This run uses the ASAP7 PDK with modified .lib files. The gates' delay, capacitance and power values were changed, so the results differ from those of the original ASAP7. The other PDK files (.lef, .gds, wire RC) are unchanged.

$ cat src/rtl/multi_edge_pulser.sv
// Per-channel synchroniser, debounce filter, edge selection and hold-to-repeat
// pulse generation for dance-pad inputs; every pulse is one clk cycle wide.
module multi_edge_pulser #(
    parameter int N               = 4,
    parameter int DEBOUNCE_CYCLES = 4,
    parameter int REPEAT_DELAY    = 8,
    parameter int REPEAT_PERIOD   = 3
) (
    input  logic         clk,
    input  logic         reset,
    input  logic [N-1:0] a,
    input  logic [1:0]   mode,
    input  logic         repeat_en,
    output logic [N-1:0] level,
    output logic [N-1:0] pulse,
    output logic         any_pulse
);

    localparam int DW   = (DEBOUNCE_CYCLES > 1) ? $clog2(DEBOUNCE_CYCLES) : 1;
    localparam int RMAX = (REPEAT_DELAY > REPEAT_PERIOD) ? REPEAT_DELAY : REPEAT_PERIOD;
    localparam int RW   = (RMAX > 1) ? $clog2(RMAX) : 1;

    localparam logic [DW-1:0] DLAST  = DW'(DEBOUNCE_CYCLES - 1);
    localparam logic [RW-1:0] RDLAST = RW'(REPEAT_DELAY - 1);
    localparam logic [RW-1:0] RPLAST = RW'(REPEAT_PERIOD - 1);

    typedef enum logic [1:0] {
        IDLE        = 2'd0,
        HELD_DELAY  = 2'd1,
        HELD_REPEAT = 2'd2
    } rep_state_e;

    logic [N-1:0]   s1_q, s2_q;
    logic [N-1:0]   level_q, level_d;
    logic [N-1:0]   pulse_q, pulse_d;
    logic [DW-1:0]  dcnt_q [N];
    logic [DW-1:0]  dcnt_d [N];
    logic [RW-1:0]  rcnt_q [N];
    logic [RW-1:0]  rcnt_d [N];
    rep_state_e     state_q [N];
    rep_state_e     state_d [N];

    logic [N-1:0]   rise_w, fall_w, rep_fire_w;
    logic           rise_ok, fall_ok, rep_ok;

    always_ff @(posedge clk or negedge reset) begin
        if (!reset) begin
            s1_q    <= '0;
            s2_q    <= '0;
            level_q <= '0;
            pulse_q <= '0;
            for (int i = 0; i < N; i++) begin
                dcnt_q[i]  <= '0;
                rcnt_q[i]  <= '0;
                state_q[i] <= IDLE;
            end
        end else begin
            s1_q    <= a;
            s2_q    <= s1_q;
            level_q <= level_d;
            pulse_q <= pulse_d;
            for (int i = 0; i < N; i++) begin
                dcnt_q[i]  <= dcnt_d[i];
                rcnt_q[i]  <= rcnt_d[i];
                state_q[i] <= state_d[i];
            end
        end
    end

    always_comb begin
        rise_ok    = (mode == 2'b00) || (mode == 2'b10);
        fall_ok    = (mode == 2'b01) || (mode == 2'b10);
        rep_ok     = repeat_en && rise_ok;
        level_d    = level_q;
        pulse_d    = '0;
        rise_w     = '0;
        fall_w     = '0;
        rep_fire_w = '0;
        for (int i = 0; i < N; i++) begin
            dcnt_d[i]  = '0;
            rcnt_d[i]  = rcnt_q[i];
            state_d[i] = state_q[i];

            if (s2_q[i] != level_q[i]) begin
                if (dcnt_q[i] == DLAST) begin
                    level_d[i] = s2_q[i];
                    rise_w[i]  = s2_q[i];
                    fall_w[i]  = ~s2_q[i];
                end else begin
                    dcnt_d[i] = dcnt_q[i] + 1'b1;
                end
            end

            // Level flips take priority; a disabled repeat parks the channel
            // at the start of the delay so re-enabling waits the full delay.
            if (fall_w[i]) begin
                state_d[i] = IDLE;
                rcnt_d[i]  = '0;
            end else if (rise_w[i] || (state_q[i] != IDLE && !rep_ok)) begin
                state_d[i] = HELD_DELAY;
                rcnt_d[i]  = '0;
            end else begin
                case (state_q[i])
                    HELD_DELAY: begin
                        if (rcnt_q[i] == RDLAST) begin
                            rep_fire_w[i] = 1'b1;
                            state_d[i]    = HELD_REPEAT;
                            rcnt_d[i]     = '0;
                        end else begin
                            rcnt_d[i] = rcnt_q[i] + 1'b1;
                        end
                    end
                    HELD_REPEAT: begin
                        if (rcnt_q[i] == RPLAST) begin
                            rep_fire_w[i] = 1'b1;
                            rcnt_d[i]     = '0;
                        end else begin
                            rcnt_d[i] = rcnt_q[i] + 1'b1;
                        end
                    end
                    default: begin
                        state_d[i] = IDLE;
                        rcnt_d[i]  = '0;
                    end
                endcase
            end

            pulse_d[i] = (rise_w[i] & rise_ok) | (fall_w[i] & fall_ok) | rep_fire_w[i];
        end
    end

    assign level     = level_q;
    assign pulse     = pulse_q;
    assign any_pulse = |pulse_q;

endmodule

$ cat config.mk
export PLATFORM = asap7
export DESIGN_NAME = multi_edge_pulser
export DESIGN_NICKNAME = d
export VERILOG_FILES = /design/src/rtl/multi_edge_pulser.sv
export SDC_FILE = /design/constraint.sdc
export NUM_CORES = 1
export LEC_CHECK = 0
export ABC_AREA = 1
export BUFFER_PORTS_ARGS = -buffer_cell BUFx2_ASAP7_75t_R
export CAP_MARGIN = 20
export CORE_ASPECT_RATIO = 2
export CORE_MARGIN = 0.5
export CORE_UTILIZATION = 55
export CORNER = TC
export CTS_CLUSTER_DIAMETER = 8
export CTS_CLUSTER_SIZE = 16
export DETAILED_ROUTE_END_ITERATION = 8
export PLACE_DENSITY_LB_ADDON = 0.3
export SLEW_MARGIN = 20
export SYNTH_ARGS = -nofsm -noshare
export SYNTH_HDL_FRONTEND = slang
export SYNTH_SLANG_ARGS = --single-unit
export TC_NLDM_LIB_FILES = /design/modified/asap7sc7p5t_AO_RVT_TT_nldm_211120.lib /design/modified/asap7sc7p5t_INVBUF_RVT_TT_nldm_220122.lib /design/modified/asap7sc7p5t_OA_RVT_TT_nldm_211120.lib /design/modified/asap7sc7p5t_SIMPLE_RVT_TT_nldm_211120.lib /design/modified/asap7sc7p5t_SEQ_RVT_TT_nldm_220123.lib
$ cat constraint.sdc
# times in ps, capacitances in fF
create_clock -name clk -period 130 [get_ports clk]
set_input_delay 26 -clock clk [delete_from_list [all_inputs] [get_ports clk]]
set_output_delay 26 -clock clk [all_outputs]
set_load 2 [all_outputs]
$ cat asap7_excerpts/config.mk
# From asap7/config.mk (excerpt)
# The design's config.mk overrides what is set with ?=.
export DONT_USE_CELLS          = *x1p*_ASAP7* *xp*_ASAP7*
export DONT_USE_CELLS          += SDF* ICG*
export IO_PLACER_H             ?= M4
export IO_PLACER_V             ?= M5
export PLACE_DENSITY ?= 0.60
export MIN_ROUTING_LAYER       ?= M2
export MIN_CLK_ROUTING_LAYER   ?= M4
export MAX_ROUTING_LAYER       ?= M7
$ cat asap7_excerpts/tech.lef
# From asap7/lef/asap7_tech_1x_201209.lef (excerpt)
LAYER M1
  TYPE ROUTING ;
  DIRECTION VERTICAL ;
  PITCH 0.036 ;
  WIDTH 0.018 ;
END M1
LAYER M2
  TYPE ROUTING ;
  DIRECTION HORIZONTAL ;
  WIDTH 0.018 ;
  PITCH 0.045 0.036 ;
END M2
LAYER M3
  TYPE ROUTING ;
  DIRECTION VERTICAL ;
  PITCH 0.036 ;
  WIDTH 0.018 ;
END M3
LAYER M4
  TYPE ROUTING ;
  DIRECTION HORIZONTAL ;
  PITCH 0.048 ;
  WIDTH 0.024 ;
END M4
LAYER M5
  TYPE ROUTING ;
  DIRECTION VERTICAL ;
  PITCH 0.048 ;
  WIDTH 0.024 ;
END M5
LAYER M6
  TYPE ROUTING ;
  DIRECTION HORIZONTAL ;
  PITCH 0.064 ;
  WIDTH 0.032 ;
END M6
LAYER M7
  TYPE ROUTING ;
  DIRECTION VERTICAL ;
  PITCH 0.064 ;
  WIDTH 0.032 ;
  TYPE ROUTING ;
  DIRECTION VERTICAL ;
END M7
# From asap7/lef/asap7sc7p5t_28_R_1x_220121a.lef (excerpt)
SITE asap7sc7p5t
  CLASS CORE ;
  SIZE 0.054 BY 0.270 ;
END asap7sc7p5t
$ cat asap7_excerpts/setRC.tcl
# From asap7/setRC.tcl (excerpt)
# kohm/um and fF/um, for estimates until the routed wires are extracted.
set_layer_rc -layer M2 -resistance 4.62311E-02 -capacitance 1.84542E-01
set_layer_rc -layer M3 -resistance 3.63251E-02 -capacitance 1.53955E-01
set_layer_rc -layer M4 -resistance 2.03083E-02 -capacitance 1.89434E-01
set_layer_rc -layer M5 -resistance 1.93005E-02 -capacitance 1.71593E-01
set_layer_rc -layer M6 -resistance 1.18619E-02 -capacitance 1.76146E-01
set_layer_rc -layer M7 -resistance 1.25311E-02 -capacitance 1.47030E-01
set_wire_rc -signal -resistance 3.23151E-02 -capacitance 1.73323E-01
set_wire_rc -clock -resistance 5.13971E-02 -capacitance 1.44549E-01
$ cat asap7_excerpts/modified/cells.lib
/* Modified .lib (not the original ASAP7 values) */
/* Excerpt of the modified library that the flow read. Cells: for some kinds of gate, the type with
   the most instances after synthesis of run 1. It also covers part of the worst setup path after
   synthesis of run 1. Some of that path's arcs have their delay table, with only the index points
   near the path's slews and loads. The other tables are samples, cut to their first index points.
   All files have the units and conditions of the first. Other cells, attributes and tables are
   omitted. */
/* /design/modified/asap7sc7p5t_AO_RVT_TT_nldm_211120.lib (modified) */
library (asap7sc7p5t_AO_RVT_TT_nldm_211120) {
  delay_model : table_lookup;
  capacitive_load_unit (1,ff);
  leakage_power_unit : "1pW";
  time_unit : "1ps";
  voltage_unit : "1V";
  input_threshold_pct_fall : 50;
  input_threshold_pct_rise : 50;
  nom_voltage : 0.7;
  output_threshold_pct_fall : 50;
  output_threshold_pct_rise : 50;
  slew_lower_threshold_pct_fall : 10;
  slew_lower_threshold_pct_rise : 10;
  slew_upper_threshold_pct_fall : 90;
  slew_upper_threshold_pct_rise : 90;
  lu_table_template (delay_template_7x7_x1) {
    variable_1 : input_net_transition;
    variable_2 : total_output_net_capacitance;
  }
  cell (AOI21x1_ASAP7_75t_R) {
    area : 0.11664;
    leakage_power () {
      value : 68.5579;
    }
    pin (Y) {
      direction : output;
      function : "(!A1 * !B) + (!A2 * !B)";
      timing () {
        related_pin : "A1";
        timing_sense : negative_unate;
        timing_type : combinational;
        cell_rise (delay_template_7x7_x1) {
          index_1 ("5, 10, 20");
          index_2 ("0.36, 0.72, 1.44");
          values ( \
            "8.63519, 10.2501, 13.3531", \
            "9.95327, 11.5528, 14.6744", \
            "11.9199, 13.8455, 17.3144" \
          );
        }
      }
    }
    pin (A1) {
      direction : input;
      capacitance : 1.13477;
    }
    pin (A2) {
      direction : input;
      capacitance : 0.982555;
    }
    pin (B) {
      direction : input;
      capacitance : 1.15706;
    }
  }
}
/* /design/modified/asap7sc7p5t_INVBUF_RVT_TT_nldm_220122.lib (modified) */
library (asap7sc7p5t_INVBUF_RVT_TT_nldm_211120) {
  lu_table_template (delay_template_7x7_x1) {
    variable_1 : input_net_transition;
    variable_2 : total_output_net_capacitance;
  }
  cell (BUFx6f_ASAP7_75t_R) {
    area : 0.1458;
    leakage_power () {
      value : 298.769;
    }
    pin (Y) {
      direction : output;
      function : "A";
      timing () {
        related_pin : "A";
        timing_sense : positive_unate;
        timing_type : combinational;
        cell_rise (delay_template_7x7_x1) {
          index_1 ("5, 10");
          index_2 ("2.88, 5.76");
          values ( \
            "11.6042, 13.5172", \
            "12.9717, 14.8808" \
          );
        }
      }
    }
    pin (A) {
      direction : input;
      capacitance : 1.2991;
    }
  }
  cell (INVx1_ASAP7_75t_R) {
    area : 0.04374;
    leakage_power () {
      value : 36.3227;
    }
    pin (Y) {
      direction : output;
      function : "!A";
    }
    pin (A) {
      direction : input;
      capacitance : 0.539337;
    }
  }
  cell (INVx3_ASAP7_75t_R) {
    area : 0.0729;
    pin (Y) {
      direction : output;
      function : "!A";
      timing () {
        related_pin : "A";
        timing_sense : negative_unate;
        timing_type : combinational;
        cell_rise (delay_template_7x7_x1) {
          index_1 ("20, 40");
          index_2 ("1.44, 2.88, 5.76, 11.52");
          values ( \
            "11.7932, 15.262, 20.68, 29.8691", \
            "15.695, 20.6698, 28.0773, 39.0845" \
          );
        }
      }
    }
    pin (A) {
      direction : input;
      capacitance : 1.53717;
    }
  }
}
/* /design/modified/asap7sc7p5t_OA_RVT_TT_nldm_211120.lib (modified) */
library (asap7sc7p5t_OA_RVT_TT_nldm_211120) {
  lu_table_template (delay_template_7x7_x1) {
    variable_1 : input_net_transition;
    variable_2 : total_output_net_capacitance;
  }
  cell (OAI21x1_ASAP7_75t_R) {
    area : 0.11664;
    leakage_power () {
      value : 63.0383;
    }
    pin (Y) {
      direction : output;
      function : "(!A1 * !A2) + (!B)";
      timing () {
        related_pin : "A1";
        timing_sense : negative_unate;
        timing_type : combinational;
        cell_rise (delay_template_7x7_x1) {
          index_1 ("5, 10");
          index_2 ("0.72, 1.44");
          values ( \
            "10.125, 12.9178", \
            "11.6116, 14.4325" \
          );
        }
      }
    }
    pin (A1) {
      direction : input;
      capacitance : 0.990036;
    }
    pin (A2) {
      direction : input;
      capacitance : 0.847722;
    }
    pin (B) {
      direction : input;
      capacitance : 1.11311;
    }
  }
}
/* /design/modified/asap7sc7p5t_SIMPLE_RVT_TT_nldm_211120.lib (modified) */
library (asap7sc7p5t_SIMPLE_RVT_TT_nldm_211120) {
  lu_table_template (delay_template_7x7_x1) {
    variable_1 : input_net_transition;
    variable_2 : total_output_net_capacitance;
  }
  power_lut_template (power_template_7x7_x1) {
    variable_1 : input_transition_time;
    variable_2 : total_output_net_capacitance;
  }
  cell (AND2x2_ASAP7_75t_R) {
    area : 0.08748;
    leakage_power () {
      value : 128.816;
    }
    pin (Y) {
      direction : output;
      function : "(A * B)";
      timing () {
        related_pin : "A";
        timing_sense : positive_unate;
        timing_type : combinational;
        cell_rise (delay_template_7x7_x1) {
          index_1 ("5, 10, 20");
          index_2 ("1.44, 2.88");
          values ( \
            "21.3875, 25.3314", \
            "22.7207, 26.6527", \
            "25.2616, 29.1868" \
          );
        }
      }
    }
    pin (A) {
      direction : input;
      capacitance : 0.439827;
    }
    pin (B) {
      direction : input;
      capacitance : 0.478953;
    }
  }
  cell (NAND2x1_ASAP7_75t_R) {
    area : 0.08748;
    leakage_power () {
      value : 45.6178;
    }
    pin (Y) {
      direction : output;
      function : "(!A) + (!B)";
      timing () {
        related_pin : "A";
        timing_sense : negative_unate;
        timing_type : combinational;
        cell_fall (delay_template_7x7_x1) {
          index_1 ("10, 20, 40");
          index_2 ("0.72, 1.44");
          values ( \
            "6.78549, 8.42426", \
            "8.19026, 10.1185", \
            "10.1812, 12.558" \
          );
        }
      }
      timing () {
        related_pin : "B";
        timing_sense : negative_unate;
        timing_type : combinational;
        cell_rise (delay_template_7x7_x1) {
          index_1 ("5, 10, 20");
          index_2 ("0.72, 1.44");
          values ( \
            "6.48263, 8.8416", \
            "7.82474, 10.1398", \
            "10.2475, 12.9205" \
          );
        }
      }
      internal_power () {
        related_pin : "B";
        rise_power (power_template_7x7_x1) {
          index_1 ("5, 10, 20");
          index_2 ("0.72, 1.44");
          values ( \
            "0.176444, 0.183463", \
            "0.169503, 0.175002", \
            "0.162636, 0.16682" \
          );
        }
      }
    }
    pin (A) {
      direction : input;
      capacitance : 0.851557;
    }
    pin (B) {
      direction : input;
      capacitance : 0.851685;
    }
  }
  cell (NAND2x2_ASAP7_75t_R) {
    area : 0.1458;
    pin (Y) {
      direction : output;
      function : "(!A) + (!B)";
      timing () {
        related_pin : "B";
        timing_sense : negative_unate;
        timing_type : combinational;
        cell_fall (delay_template_7x7_x1) {
          index_1 ("10, 20, 40, 80");
          index_2 ("1.44, 2.88");
          values ( \
            "6.37572, 8.06128", \
            "7.98236, 10.2214", \
            "10.0422, 13.1411", \
            "12.4644, 16.6037" \
          );
        }
      }
    }
    pin (A) {
      direction : input;
      capacitance : 1.65296;
    }
    pin (B) {
      direction : input;
      capacitance : 1.75399;
    }
  }
  cell (NOR2x2_ASAP7_75t_R) {
    area : 0.1458;
    pin (Y) {
      direction : output;
      function : "(!A * !B)";
      timing () {
        related_pin : "B";
        timing_sense : negative_unate;
        timing_type : combinational;
        cell_rise (delay_template_7x7_x1) {
          index_1 ("10, 20");
          index_2 ("1.44, 2.88");
          values ( \
            "11.2757, 14.6757", \
            "14.1681, 18.2514" \
          );
        }
      }
    }
    pin (A) {
      direction : input;
      capacitance : 1.48671;
    }
    pin (B) {
      direction : input;
      capacitance : 1.57914;
    }
  }
  cell (NOR3x1_ASAP7_75t_R) {
    area : 0.16038;
    leakage_power () {
      value : 79.6331;
    }
    pin (Y) {
      direction : output;
      function : "(!A * !B * !C)";
      internal_power () {
        related_pin : "C";
        rise_power (power_template_7x7_x1) {
          index_1 ("5, 10");
          index_2 ("0.72, 1.44, 2.88");
          values ( \
            "0.309932, 0.310376, 0.311432", \
            "0.308365, 0.309441, 0.310137" \
          );
        }
      }
    }
    pin (A) {
      direction : input;
      capacitance : 1.0132;
    }
    pin (B) {
      direction : input;
      capacitance : 0.984222;
    }
    pin (C) {
      direction : input;
      capacitance : 0.951104;
    }
  }
  cell (OR2x2_ASAP7_75t_R) {
    area : 0.08748;
    leakage_power () {
      value : 124.654;
    }
    pin (Y) {
      direction : output;
      function : "(A) + (B)";
      timing () {
        related_pin : "A";
        timing_sense : positive_unate;
        timing_type : combinational;
        cell_rise (delay_template_7x7_x1) {
          index_1 ("5, 10");
          index_2 ("1.44, 2.88");
          values ( \
            "12.5224, 14.8057", \
            "13.7164, 16.0105" \
          );
        }
      }
    }
    pin (A) {
      direction : input;
      capacitance : 0.400306;
    }
    pin (B) {
      direction : input;
      capacitance : 0.411404;
    }
  }
  cell (TIEHIx1_ASAP7_75t_R) {
    area : 0.04374;
    leakage_power () {
      value : 0.57871;
    }
    pin (H) {
      direction : output;
      function : "1";
    }
  }
  cell (XNOR2x2_ASAP7_75t_R) {
    area : 0.16038;
    leakage_power () {
      value : 106.442;
    }
    pin (Y) {
      direction : output;
      function : "(A * B) + (!A * !B)";
      timing () {
        related_pin : "A";
        timing_sense : positive_unate;
        timing_type : combinational;
        when : "B";
        cell_rise (delay_template_7x7_x1) {
          index_1 ("5, 10");
          index_2 ("1.44, 2.88");
          values ( \
            "27.2598, 31.8603", \
            "28.6971, 33.297" \
          );
        }
      }
    }
    pin (A) {
      direction : input;
      capacitance : 1.01156;
    }
    pin (B) {
      direction : input;
      capacitance : 0.977962;
    }
  }
}
/* /design/modified/asap7sc7p5t_SEQ_RVT_TT_nldm_220123.lib (modified) */
library (asap7sc7p5t_SEQ_RVT_TT_nldm_220123) {
  lu_table_template (delay_template_7x7) {
    variable_1 : input_net_transition;
    variable_2 : total_output_net_capacitance;
  }
  power_lut_template (passive_power_template_7x1) {
    variable_1 : input_transition_time;
  }
  cell (DFFASRHQNx1_ASAP7_75t_R) {
    area : 0.37908;
    leakage_power () {
      value : 184.675;
    }
    pin (QN) {
      direction : output;
      function : "IQN";
      timing () {
        related_pin : "CLK";
        timing_sense : non_unate;
        timing_type : rising_edge;
        cell_fall (delay_template_7x7) {
          index_1 ("5, 10");
          index_2 ("2.88, 5.76");
          values ( \
            "49.0678, 58.8711", \
            "50.3301, 60.1334" \
          );
        }
      }
    }
    pin (CLK) {
      direction : input;
      capacitance : 0.393464;
      internal_power () {
        when : "(!D * !RESETN * !SETN * !QN)";
        rise_power (passive_power_template_7x1) {
          index_1 ("5, 10");
          values ( \
            "0.160208, 0.158465" \
          );
        }
      }
    }
    pin (D) {
      direction : input;
      capacitance : 0.477427;
    }
    pin (RESETN) {
      direction : input;
      capacitance : 0.628821;
    }
    pin (SETN) {
      direction : input;
      capacitance : 0.917532;
    }
    ff (IQN,IQNN) {
      clear : "!SETN";
      clocked_on : "CLK";
      next_state : "!D";
      preset : "!RESETN";
    }
  }
}
# results with the modified .lib
After elaboration in Yosys (flattened, before gate mapping)

Index checks and enable logic that the tools add are counted.

Flip-flop bits (word level): 44
Bits of input ports: 9
Logic and storage cells: 187

$add $sub $neg: 8
Eq/ne operators: 34
Mux-type cells: 80
Bitwise logic cells: 20
Reductions and logical operators: 26

Operators with widths:

| operator                                            | count |
|---|---|
| two-way mux 3 bit                                   | 16 |
| two-way mux 2 bit                                   | 20 |
| two-way mux 1 bit                                   | 32 |
| one-hot mux 3 bit (2 select lines)                  | 4 |
| equality test 2 bit, second input constant          | 9 |
| != test 4 bit, second input constant                | 4 |
| one-hot mux 2 bit (2 select lines)                  | 4 |
| AND reduction 2 bit                                 | 8 |
| adder 3 x 1 -> 3 bit, second input constant         | 4 |
| equality test 3 x 2 -> 1 bit, second input constant | 4 |
| equality test 3 bit, second input constant          | 4 |
| != test 3 bit, second input constant                | 4 |
| equality test 2 x 1 -> 1 bit, second input constant | 5 |
| adder 2 x 1 -> 2 bit, second input constant         | 4 |
| AND 1 bit                                           | 8 |
| OR 1 bit                                            | 8 |
| one-hot mux 1 bit (2 select lines)                  | 4 |
| nonzero test 2 bit                                  | 4 |
| logical OR 1 bit                                    | 6 |
| logical AND 1 bit                                   | 5 |
| != test 1 bit                                       | 4 |
| inverter 1 bit                                      | 4 |
| OR reduction 4 bit                                  | 1 |
| zero test 2 bit                                     | 1 |
| zero test 1 bit                                     | 1 |

Logic depth before layout (Yosys ltp)

Gate-level depths: netlist of run 1.

Word-level depth: 9
Gate-level depth with buffers: 8

Worst setup path before layout of run 1

Ideal clock, no wire load.

Kind: register to register
Start point: reg level_q[1], in the netlist level[1]
End point: reg pulse_q[1], in the netlist pulse[1]
Library setup time: 13.7 ps
Arrival time: 133.3 ps
Path slack: -17.0 ps
Cell stages (with the launch flop): 8
Period minus slack after synthesis: 147.0 ps
Path through: DFFASRHQNx1 > INVx3 > NAND2x2 > NOR2x2 > NAND2x1 > NAND2x1 > INVx1 > NAND2x2

Word-level cells in the longest chain between the ends: 6
Elaborated cells between the ends (all ways): 10
Those cells by class: eq/ne: 1; mux: 4; bitwise: 4; reduce/logical: 1

RTL lines:

| what                   | line | source |
|---|---|---|
| start, declared        | 34   | `logic [N-1:0] level_q, level_d;` |
| start signal, assigned | 60   | `level_q <= level_d;` |
| != test 1 bit *        | 84   | `if (s2_q[i] != level_q[i]) begin` |
| two-way mux 1 bit      | 84   |  |
| logical OR 1 bit       | 99   | `end else if (rise_w[i] \|\| (state_q[i] != IDLE && !rep_ok)) begin` |
| two-way mux 1 bit      | 99   |  |
| two-way mux 1 bit      | 96   | `if (fall_w[i]) begin` |
| OR 1 bit *             | 128  | `pulse_d[i] = (rise_w[i] & rise_ok) \| (fall_w[i] & fall_ok) \| rep_fire_w[i];` |
| named net pulse_d[1]   | 35   | `logic [N-1:0] pulse_q, pulse_d;` |
| end signal, assigned   | 61   | `pulse_q <= pulse_d;` |
| end, declared          | 35   |  |

Mark *: on every way through the listed nets, which the timed path passes. The rest lies on a longest branch.
A chain may end at the register's enable or synchronous reset.

Worst setup path after layout of run 1

Start point: reg pulse_q[2], in the netlist pulse[2]
End point: out any_pulse

Word-level cells in the longest chain between the ends: 1

RTL lines:

| what               | line | source |
|---|---|---|
| OR reduction 4 bit | 134  | `assign any_pulse = \|pulse_q;` |
| end, declared      | 16   | `output logic any_pulse` |

No other way between the ends.

The excerpt's cells in the synthesized netlist of run 1

Cells by type:

| cell type        | count | area (um2) |
|---|---|---|
| NAND2x1          | 46    | 4.024 |
| DFFASRHQNx1      | 44    | 16.680 |
| INVx1            | 27    | 1.181 |
| OR2x2            | 16    | 1.400 |
| NAND2x2          | 15    | 2.187 |
| NOR3x1           | 10    | 1.604 |
| AOI21x1          | 8     | 0.933 |
| OAI21x1          | 8     | 0.933 |
| AND2x2           | 8     | 0.700 |
| XNOR2x2          | 4     | 0.642 |
| NOR2x2           | 4     | 0.583 |
| INVx3            | 3     | 0.219 |
| BUFx6f           | 2     | 0.292 |
| TIEHIx1          | 1     | 0.044 |
| other types (11) | 63    | 6.838 |
| total            | 259   | 38.258 |

Cell delays on the worst setup path before layout of run 1

Ideal clock, no wire load.

Kind: register to register
Launch clock arrival: 0.0 ps

Arc by arc:

| cell type   | pins    | transitions | slew at the input (ps) | fanout | load (fF) | arc delay (ps) | arrival at the output (ps) |
|---|---|---|---|---|---|---|---|
| DFFASRHQNx1 | CLK->QN | rise->fall  | 0.0                    | 3      | 3.33      | 49.4           | 49.4 |
| INVx3       | A->Y    | fall->rise  | 30.0                   | 2      | 3.75      | 19.9           | 69.2 |
| NAND2x2     | B->Y    | rise->fall  | 22.7                   | 3      | 2.80      | 10.5           | 79.7 |
| NOR2x2      | B->Y    | fall->rise  | 12.1                   | 4      | 2.83      | 15.3           | 95.0 |
| NAND2x1     | A->Y    | rise->fall  | 20.2                   | 1      | 0.85      | 8.6            | 103.6 |
| NAND2x1     | B->Y    | fall->rise  | 12.7                   | 1      | 0.54      | 7.9            | 111.5 |
| INVx1       | A->Y    | rise->fall  | 9.1                    | 1      | 1.59      | 12.5           | 124.0 |
| NAND2x2     | A->Y    | fall->rise  | 15.7                   | 1      | 0.48      | 9.3            | 133.3 |

Arrival time: 133.3 ps
Data required time: 116.3 ps
Path slack: -17.0 ps

# results with the modified .lib
==> results of run 1 <==
repair_timing:
item / 4_1_cts / 5_1_grt
resized for setup: 27 / 4
setup buffers: 11 / 2
pin swaps: 18 / 9
endpoints found under the hold margin: 48 / 0
endpoints found under the setup margin: 41 / 45
hold buffers: 9 / 0
sequential cells by signal (all words and copies together) (netlist names):
signal	cells
rcnt_q	12
state_q	8
dcnt_q	8
level	4
s1_q	4
pulse	4
s2_q	4
through the flow:
stage	worst slack [ps]	hold WS [ps]	area (um2)
after floorplan	-16.0	10.6	40.3
after global placement	-14.6	30.5	48.0
after detailed placement	-16.1	30.6	48.0
after CTS	-35.3	3.95	51.9
after global routing	-39.2	2.46	52.3
final	-35.0	3.15	52.3
tightest hold or removal path, stage by stage:
cell and delay [ps]:
BUFx2 10, BUFx2 14, BUFx6f 19
routing by layer:
layer / routed length [um] / up-vias
M7: 0 / -
M6: 0 / 0
M5: 16 / 0
M4: 28 / 14
M3: 367 / 66
M2: 181 / 1339
M1: - / 1010
logic make-up (layout without fill, tap and decap cells):
group	after synthesis	count (layout)	synth area share, %
compound gates	24	24	7.32
xor+xnor	5	5	2.13
simple gates	136	136	39.7
flops	44	44	43.6
buf+inv	49	142	7.16
other cells	1	44	0.114
Yosys cell counts, drive strengths merged:
cell type   n
XOR2        1
AND2        8
XNOR2       4
BUF         2
INV        47
DFFASRHQN  44
TIEHI       1
OAI22       4
OAI21       8
NOR3       10
OR4         1
OR2        18
OR3        14
AOI21       8
NAND3      10
AO21        4
NAND2      61
NOR2       14
cell type report:
class	count	area, um2	share of cell area, %
multi-input cells	165	19.8	37.9
flip-flops and latches	44	16.7	31.9
repair buffers	87	7.76	14.8
inverters	47	2.58	4.93
well taps	86	2.51	4.79
tie cells	44	1.92	3.68
clock buffers	8	1.06	2.03
power breakdown:
group          internal, W  switching [W]  total [W]
sequential        0.000248      0.0000610   0.000310
clock             0.000108       0.000121   0.000229
combinational     0.000275       0.000299   0.000574
worst max-delay path by stage:
stage / start / end / slack, ps
after floorplan: s2_q[1] / pulse[1] / -16
after global placement: level[1] / pulse[1] / -15
after detailed placement: level[2] / rcnt_q[4] / -16
after CTS: pulse[3] / any_pulse / -35
after global routing: pulse[2] / any_pulse / -39
final: pulse[2] / any_pulse / -35
==> flow_summary.toml, run 1 <==
[outcome]
status = "finished with violations"
failed_checks = "negative setup slack"

[grt]
overflow = 0
grt_pass1_vias = 2532
grt-busiest-layer = "M3"
use_m4_pct = 1.91
gr-usage-all-layers_pct = 9.40
grt_max_degree = 32
gr-usage-m3_pct = 23.1
grt_pass1_wl_um = 1050
m2_usage_pct = 16.2

[yosys]
ys_seq_area_share_pct = 43.6
yosys_warnings = 1
yosysTopAreaCell = "DFFASRHQNx1"
syn_area_um2 = 38.3
syn_inst = 259
ys_ff_latch = 44
ys_top_cells_by_area = "DFFASRHQNx1 (44%), NAND2x1 (11%), NAND2x2 (5.7%)"
syn_avg_cell_area_um2 = 0.148
ys_types = 25
yosysTopAreaCellShare_pct = 43.6

[sta]
setup_tns_ps = -735
setup_viol = 44
drv_slew = 0
final.min_clock_period_ps = 165
slew_headroom_pct = 83.6
postLayoutSetupSlackWorst_ps = -35.0
tightest_slew_ps = 52.5
grt_setup_unrepaired = "yes"
fin_skew_ps = 2.96
hold_viol_final = 0
finalCritPeriodShare_pct = 127
max_freq_ghz = 6.06

[setup_path]
required_ps = 104
crit_path_end_kind = "primary output"
timing.rr.start = "level[3]"
r2r_slack_ps = -27
ff2ff_path_depth = 8
crit_fanout = 2
start_kind = "register"
cp.arrival_ps = 139
crit_buf_inv = 2
r2r_end = "pulse[3]"
critical-path-max-stage-delay_ps = 43
crit_cells = 3
critical_path.top_delay_family = "flip-flops"
critPathKind = "reg -> out"
cp_slowest_cell = "DFFASRHQNx1"
crit_chain = "INVx2 -> OR4x1 -> BUFx3"

[die]
start_util_pct = 56.5
core_area_um2 = 67.7
io_pins = 18
fp-row-count = 43
die_x_um = 6.90
die_area_um2 = 88.2
die_height_um = 12.8

[placement]
dp_cells = 451
io_buffers = 17
place.gp.congestion = 0.492
dp.final_hpwl_um = 465

[flow_run]
drv_cap = 0

[final_layout]
mostFrequentLayoutCells = "BUFx3 (62), DFFASRHQNx1 (44), TIEHIx1 (44)"
diodes = 0
utilization_pct = 77.3
final.fill_count = 333
instances_no_fill = 481
drive_above_1_share_pct = 47.1
area_delta_synth_final_pct = 36.8
final_nets = 403
final_common_cell = "BUFx3"

[cts]
clk_latency_ps = 45
cts_max_level = 2
cts_buffer_depth = 2
cts-buffers-inserted = 5
cts.clk_slew.worst_paths_ps = 19
cts_root_buf = "BUFx4"
cts_tree = "built"
clock_sinks = 44

[power_and_ir_drop]
power_w = 0.00111
ir_drop_mv = 15.2
power_leakage_nw = 29.1
power_density_nw_per_um2 = 21300

[routing]
route.vias.total = 2429
drc = 0
detail_route.wl_per_cell_um = 1.23
drt_iter0_drc = 42
post_drt_via_cell_ratio = 5.05
antenna_left = 0
firstDrtPassIters = 2
wl_um = 593

[min_path]
hp-class = "in -> async"
(Power assumes the default switching activity.)
==> inputs of run 2 (changes only) <==
- ABC_AREA: 1 -> default
- CAP_MARGIN: 20 -> default
- CORE_UTILIZATION: 55 -> 54
# results with the modified .lib
==> flow_summary.toml, run 2 <==
[routing]
wl_um = 630
firstDrtPassIters = 3
detail_route.wl_per_cell_um = 1.38
route.vias.total = 2484
post_drt_via_cell_ratio = 5.44
drc = 0
antenna_left = 0
drt_iter0_drc = 61

[sta]
tightest_slew_ps = 71.0
postLayoutSetupSlackWorst_ps = -45.4
max_freq_ghz = 5.70
grt_setup_unrepaired = "yes"
whs_ps = 2.31
hold_viol_final = 0
final.min_clock_period_ps = 175
setup_viol = 45
fin_skew_ps = 2.49
slew_headroom_pct = 77.8
drv_slew = 0
finalCritPeriodShare_pct = 135

[cts]
cts_buffer_depth = 2
cts-buffers-inserted = 5
clk_latency_ps = 44
clock_sinks = 44
cts_root_buf = "BUFx4"
cts.clk_slew.worst_paths_ps = 18
cts_max_level = 2
cts_tree = "built"

[setup_path]
cp_slowest_cell = "DFFASRHQNx1"
ff2ff_path_depth = 4
required_ps = 104
start_kind = "register"
r2r_end = "rcnt_q[2]"
cp.arrival_ps = 149
critPathKind = "reg -> out"
crit_path_end_kind = "primary output"
crit_fanout = 2
r2r_slack_ps = -43
timing.rr.start = "state_q[1]"
crit_chain = "AND4x1 -> INVx1 -> BUFx3"
critical-path-max-stage-delay_ps = 45

[die]
core_area_um2 = 58.9
io_pins = 18
die_x_um = 6.52
fp-row-count = 40
die_height_um = 12.0
die_area_um2 = 78.5
start_util_pct = 55.8

[grt]
grt_pass1_wl_um = 1020
grt_max_degree = 37
grt_pass1_vias = 2455
overflow = 0
gr-usage-all-layers_pct = 10.1

[final_layout]
multiInputGateArea_um2 = 15.3
drive_above_1_share_pct = 48.3
diodes = 0
seq_area_um2 = 16.7
final_common_cell = "BUFx3"
final.fill_count = 252
final_nets = 385
largest_reg_flops = 12
mostFrequentLayoutCells = "BUFx3 (80), DFFASRHQNx1 (44), TIEHIx1 (44)"
final_area_um2 = 48.5
reg_top3 = "rcnt_q x12, dcnt_q x8, state_q x8"
instances_no_fill = 457
largest-register = "rcnt_q"
area_delta_synth_final_pct = 47.4

[yosys]
ys_ff_latch = 44
yosysTopAreaCellShare_pct = 50.7
syn_avg_cell_area_um2 = 0.152
synthFlopType = "DFFASRHQNx1"
yosysMostFrequentCell = "DFFASRHQNx1"
ys_types = 22
syn_area_um2 = 32.9
ys_seq_area_share_pct = 50.7
syn_inst = 216
ys_top_cells_by_area = "DFFASRHQNx1 (51%), AND2x2 (8.5%), OAI21x1 (5.0%)"
yosysTopAreaCell = "DFFASRHQNx1"
async_flop_share_pct = 100
ys_top_cells_by_count = "DFFASRHQNx1 (44), AND2x2 (32), INVx1 (24)"
yosys_warnings = 1

[flow_run]
drv_cap = 0

[placement]
placed_area_um2 = 43.6
place.gp.congestion = 0.505
dp.final_hpwl_um = 443
dp_cells = 414
io_buffers = 17

[power_and_ir_drop]
ir_drop_mv = 19.7
power_w = 0.00143
power_density_nw_per_um2 = 29500
power_leakage_nw = 27.1

[min_path]
hp-class = "in -> async"

[outcome]
status = "finished with violations"
failed_checks = "negative setup slack"
run 2: cell count changes after synthesis, moves of 7 or more:
cell	change
AND2x2	+24
AND3x1	+8
INVx2	-10
NAND2x1	-29
NAND2x2	-15
NOR3x1	-10
OA211x2	+7
OR2x2	-15
XOR2x2	+9
run 2: critical path, delay by kind of cell (launching register included):
family,cells,cell delay (ps)
and+or+nand+nor,1,34
buffers and inverters,2,27
DFF,1,45
run 2: stage by stage:
stage	setup WS, ps	setup TNS [ps]	util, %
2_1_floorplan	-42.7	-770	-
4_1_cts	-43.9	-1148	80.0
3_3_place_gp	-39.5	-849	74.0
5_1_grt	-49.9	-1379	82.3
6_report	-45.4	-1215	82.3
3_5_place_dp	-40.6	-889	74.0
run 2: timing repair:
action / in CTS / in global routing
hold endpoints to repair: 12 / 0
hold buffers: 10 / 0
gates resized for setup: 33 / 6
pin swaps: 22 / 17
cloned: 0 / 0
setup buffers: 11 / 15
endpoints found under the setup margin: 44 / 45
run 2: cell families (layout without fill, tap and decap cells):
group	count (synthesis)	in the layout	share of synthesized area, %
other	1	44	0.133
and+or+nand+nor	88	88	24.1
AOI/OAI and AO/OA	40	40	14.0
buffers and inverters	29	147	4.08
xor gates and xnor gates	14	14	6.96
DFF	44	44	50.7
run 2: cell type report:
class                           count  share of cell area, %
Inverter                           29                   3.10
Clock buffer                        6                   1.29
Multi-Input combinational cell    142                   31.5
Timing Repair Buffer              110                   20.8
Sequential cell                    44                   34.4
Tie cell                           44                   3.97
Clock inverter                      2                  0.180
Tap cell                           80                   4.81
run 2: routing by layer:
metal | vias up | track usage [%] | wire length (um)
M2 | 1365 | 19.2 | 191
M3 | 111 | 24.0 | 389
M1 | 992 | - | -
M4 | 16 | 2.06 | 36
M5 | 0 | 3.09 | 12
M7 | - | 0 | 0
M6 | 0 | 0 | 0
run 2: report_power, final:
group	leakage [nW]	internal [W]	switching [W]
registers	4.58	0.000284	0.0000819
logic	21.9	0.000486	0.000402
clock network	0.584	0.0000649	0.000110
total	27.1	0.000835	0.000595
run 2: how the worst max path moves through the flow:
stage | startpoint | endpoint | slack, ps | cells after the start
floorplan | level[3] | rcnt_q[2] | -43 | 3
finish | pulse[3] | any_pulse | -45 | 3
detailed placement | state_q[6] | rcnt_q[10] | -41 | 4
global route | level[2] | rcnt_q[5] | -50 | 5
global placement | state_q[6] | rcnt_q[10] | -39 | 4
CTS | level[2] | rcnt_q[5] | -44 | 5
==> inputs of run 3 (changes only) <==
- HOLD_SLACK_MARGIN: default -> 10.0
# results with the modified .lib
==> flow_summary.toml, run 3 (same netlist as run 2, synthesis figures left out) <==
[outcome]
status = "finished with violations"
failed_checks = "negative setup slack"

[cts]
cts-buffers-inserted = 5
cts_root_buf = "BUFx4"
clk_latency_ps = 44
cts_tree = "built"
cts_max_level = 2
cts.clk_slew.worst_paths_ps = 17
cts_buffer_depth = 2
clock_sinks = 44

[final_layout]
largest-register = "rcnt_q"
area_delta_synth_final_pct = 48.8
reg_top3 = "rcnt_q x12, dcnt_q x8, state_q x8"
mostFrequentLayoutCells = "BUFx3 (80), DFFASRHQNx1 (44), TIEHIx1 (44)"
largest_reg_flops = 12
final_area_um2 = 48.9
diodes = 0
final_common_cell = "BUFx3"
drive_above_1_share_pct = 48.7
final_nets = 390

[setup_path]
ff2ff_path_depth = 5
timing.rr.start = "level[2]"
r2r_slack_ps = -44
cp_slowest_cell = "DFFASRHQNx1"
critical-path-max-stage-delay_ps = 45
critical_path.top_delay_family = "flip-flops"
cp-startpoint = "pulse[3]"
crit_path_end_kind = "primary output"
r2r_end = "rcnt_q[5]"
crit_fanout = 2
cp.arrival_ps = 150
crit_buf_inv = 2
start_kind = "register"
required_ps = 104
crit_chain = "AND4x1 -> INVx1 -> BUFx3"
critPathKind = "reg -> out"

[routing]
firstDrtPassIters = 2
drt_iter0_drc = 45
antenna_left = 0
wl_um = 644
post_drt_via_cell_ratio = 5.48
route.vias.total = 2531
drc = 0
detail_route.wl_per_cell_um = 1.39

[die]
die_area_um2 = 78.5
io_pins = 18
die_height_um = 12.0
fp-row-count = 40
start_util_pct = 55.8
die_x_um = 6.52
core_area_um2 = 58.9

[placement]
io_buffers = 17
dp.final_hpwl_um = 443
place.gp.congestion = 0.505
placed_area_um2 = 43.6

[grt]
overflow = 0
grt_max_degree = 37
grt_pass1_wl_um = 1030
gr-usage-all-layers_pct = 10.2
grt_pass1_vias = 2475

[power_and_ir_drop]
power_leakage_nw = 27.4
power_density_nw_per_um2 = 29400
power_w = 0.00144
ir_drop_mv = 19.5

[sta]
postLayoutSetupSlackWorst_ps = -45.8
slew_headroom_pct = 80.9
finalCritPeriodShare_pct = 135
drv_slew = 0
final.min_clock_period_ps = 176
grt_setup_unrepaired = "yes"
max_freq_ghz = 5.69
tightest_slew_ps = 61.0
fin_skew_ps = 2.53
hold_viol_final = 0
setup_viol = 45

[min_path]
hp-class = "in -> async"

[flow_run]
drv_cap = 0
run 3: changes by cell type in the layout (fill, tap and decap cells not counted):
cell / change
AND3x2: -1
AND3x4: +1
BUFx2: +5
INVx1: +1
INVx2: -1
run 3: how the worst max path moves through the flow:
stage	to	slack, ps	depth (start not counted)
6_report	any_pulse	-46	3
2_1_floorplan	rcnt_q[2]	-43	3
3_3_place_gp	rcnt_q[10]	-39	4
3_5_place_dp	rcnt_q[10]	-41	4
4_1_cts	rcnt_q[5]	-44	5
5_1_grt	rcnt_q[5]	-50	5
run 3: metal layers:
layer  up-vias  routed length [um]  GRT usage (%)  part of all wire [%]
M3         110                 400           24.5                    62
M6           0                   0              0                     0
M7           -                   0              0                     0
M5           0                  12           2.99                   1.9
M1        1001                   -              -                     -
M2        1404                 194           19.3                    30
M4          16                  37           2.06                   5.7
run 3: where the power goes:
| part | total [W] | leakage (nW) | internal, W | switching (W) |
|---|---|---|---|---|
| registers | 0.000366 | 4.58 | 0.000284 | 0.0000826 |
| logic | 0.000894 | 22.2 | 0.000488 | 0.000406 |
| clock network | 0.000176 | 0.584 | 0.0000649 | 0.000111 |
run 3: through the flow:
step                instances  TNS [ps]  hold slack, ps  setup slack, ps  utilization (%)
detailed placement        414      -889            28.8            -40.6             74.0
global placement          414      -849            27.8            -39.5             74.0
global route              462     -1397            15.0            -50.5             83.1
floorplan                 259      -770            10.6            -42.7                -
CTS                       448     -1148            17.7            -43.9             80.6
finish                    462     -1228            16.4            -45.8             83.1
run 3: timing repair:
item	CTS	global route
endpoints found under the hold margin	17	0
resized for setup	33	6
setup endpoints to repair	44	45
setup buffers	11	16
hold buffers	15	0
pin swaps	22	18
run 3: final cells by class:
type | instances | area, um2
fill | 248 | 9.97
timing repair buffer | 115 | 10.4
tap | 80 | 2.33
inverter | 29 | 1.49
clock inverter | 2 | 0.0875
clock buffer | 6 | 0.627
sequential | 44 | 16.7
tie | 44 | 1.92
multi-input combinational | 142 | 15.4
run 3: worst reg2reg max path, delay by kind of cell (launching register included):
kind	cells	stage delay, ps
DFF	1	46
and+or+nand+nor	2	38
xor gates and xnor gates	1	31
AOI/OAI and AO/OA	1	29
buffers and inverters	1	18
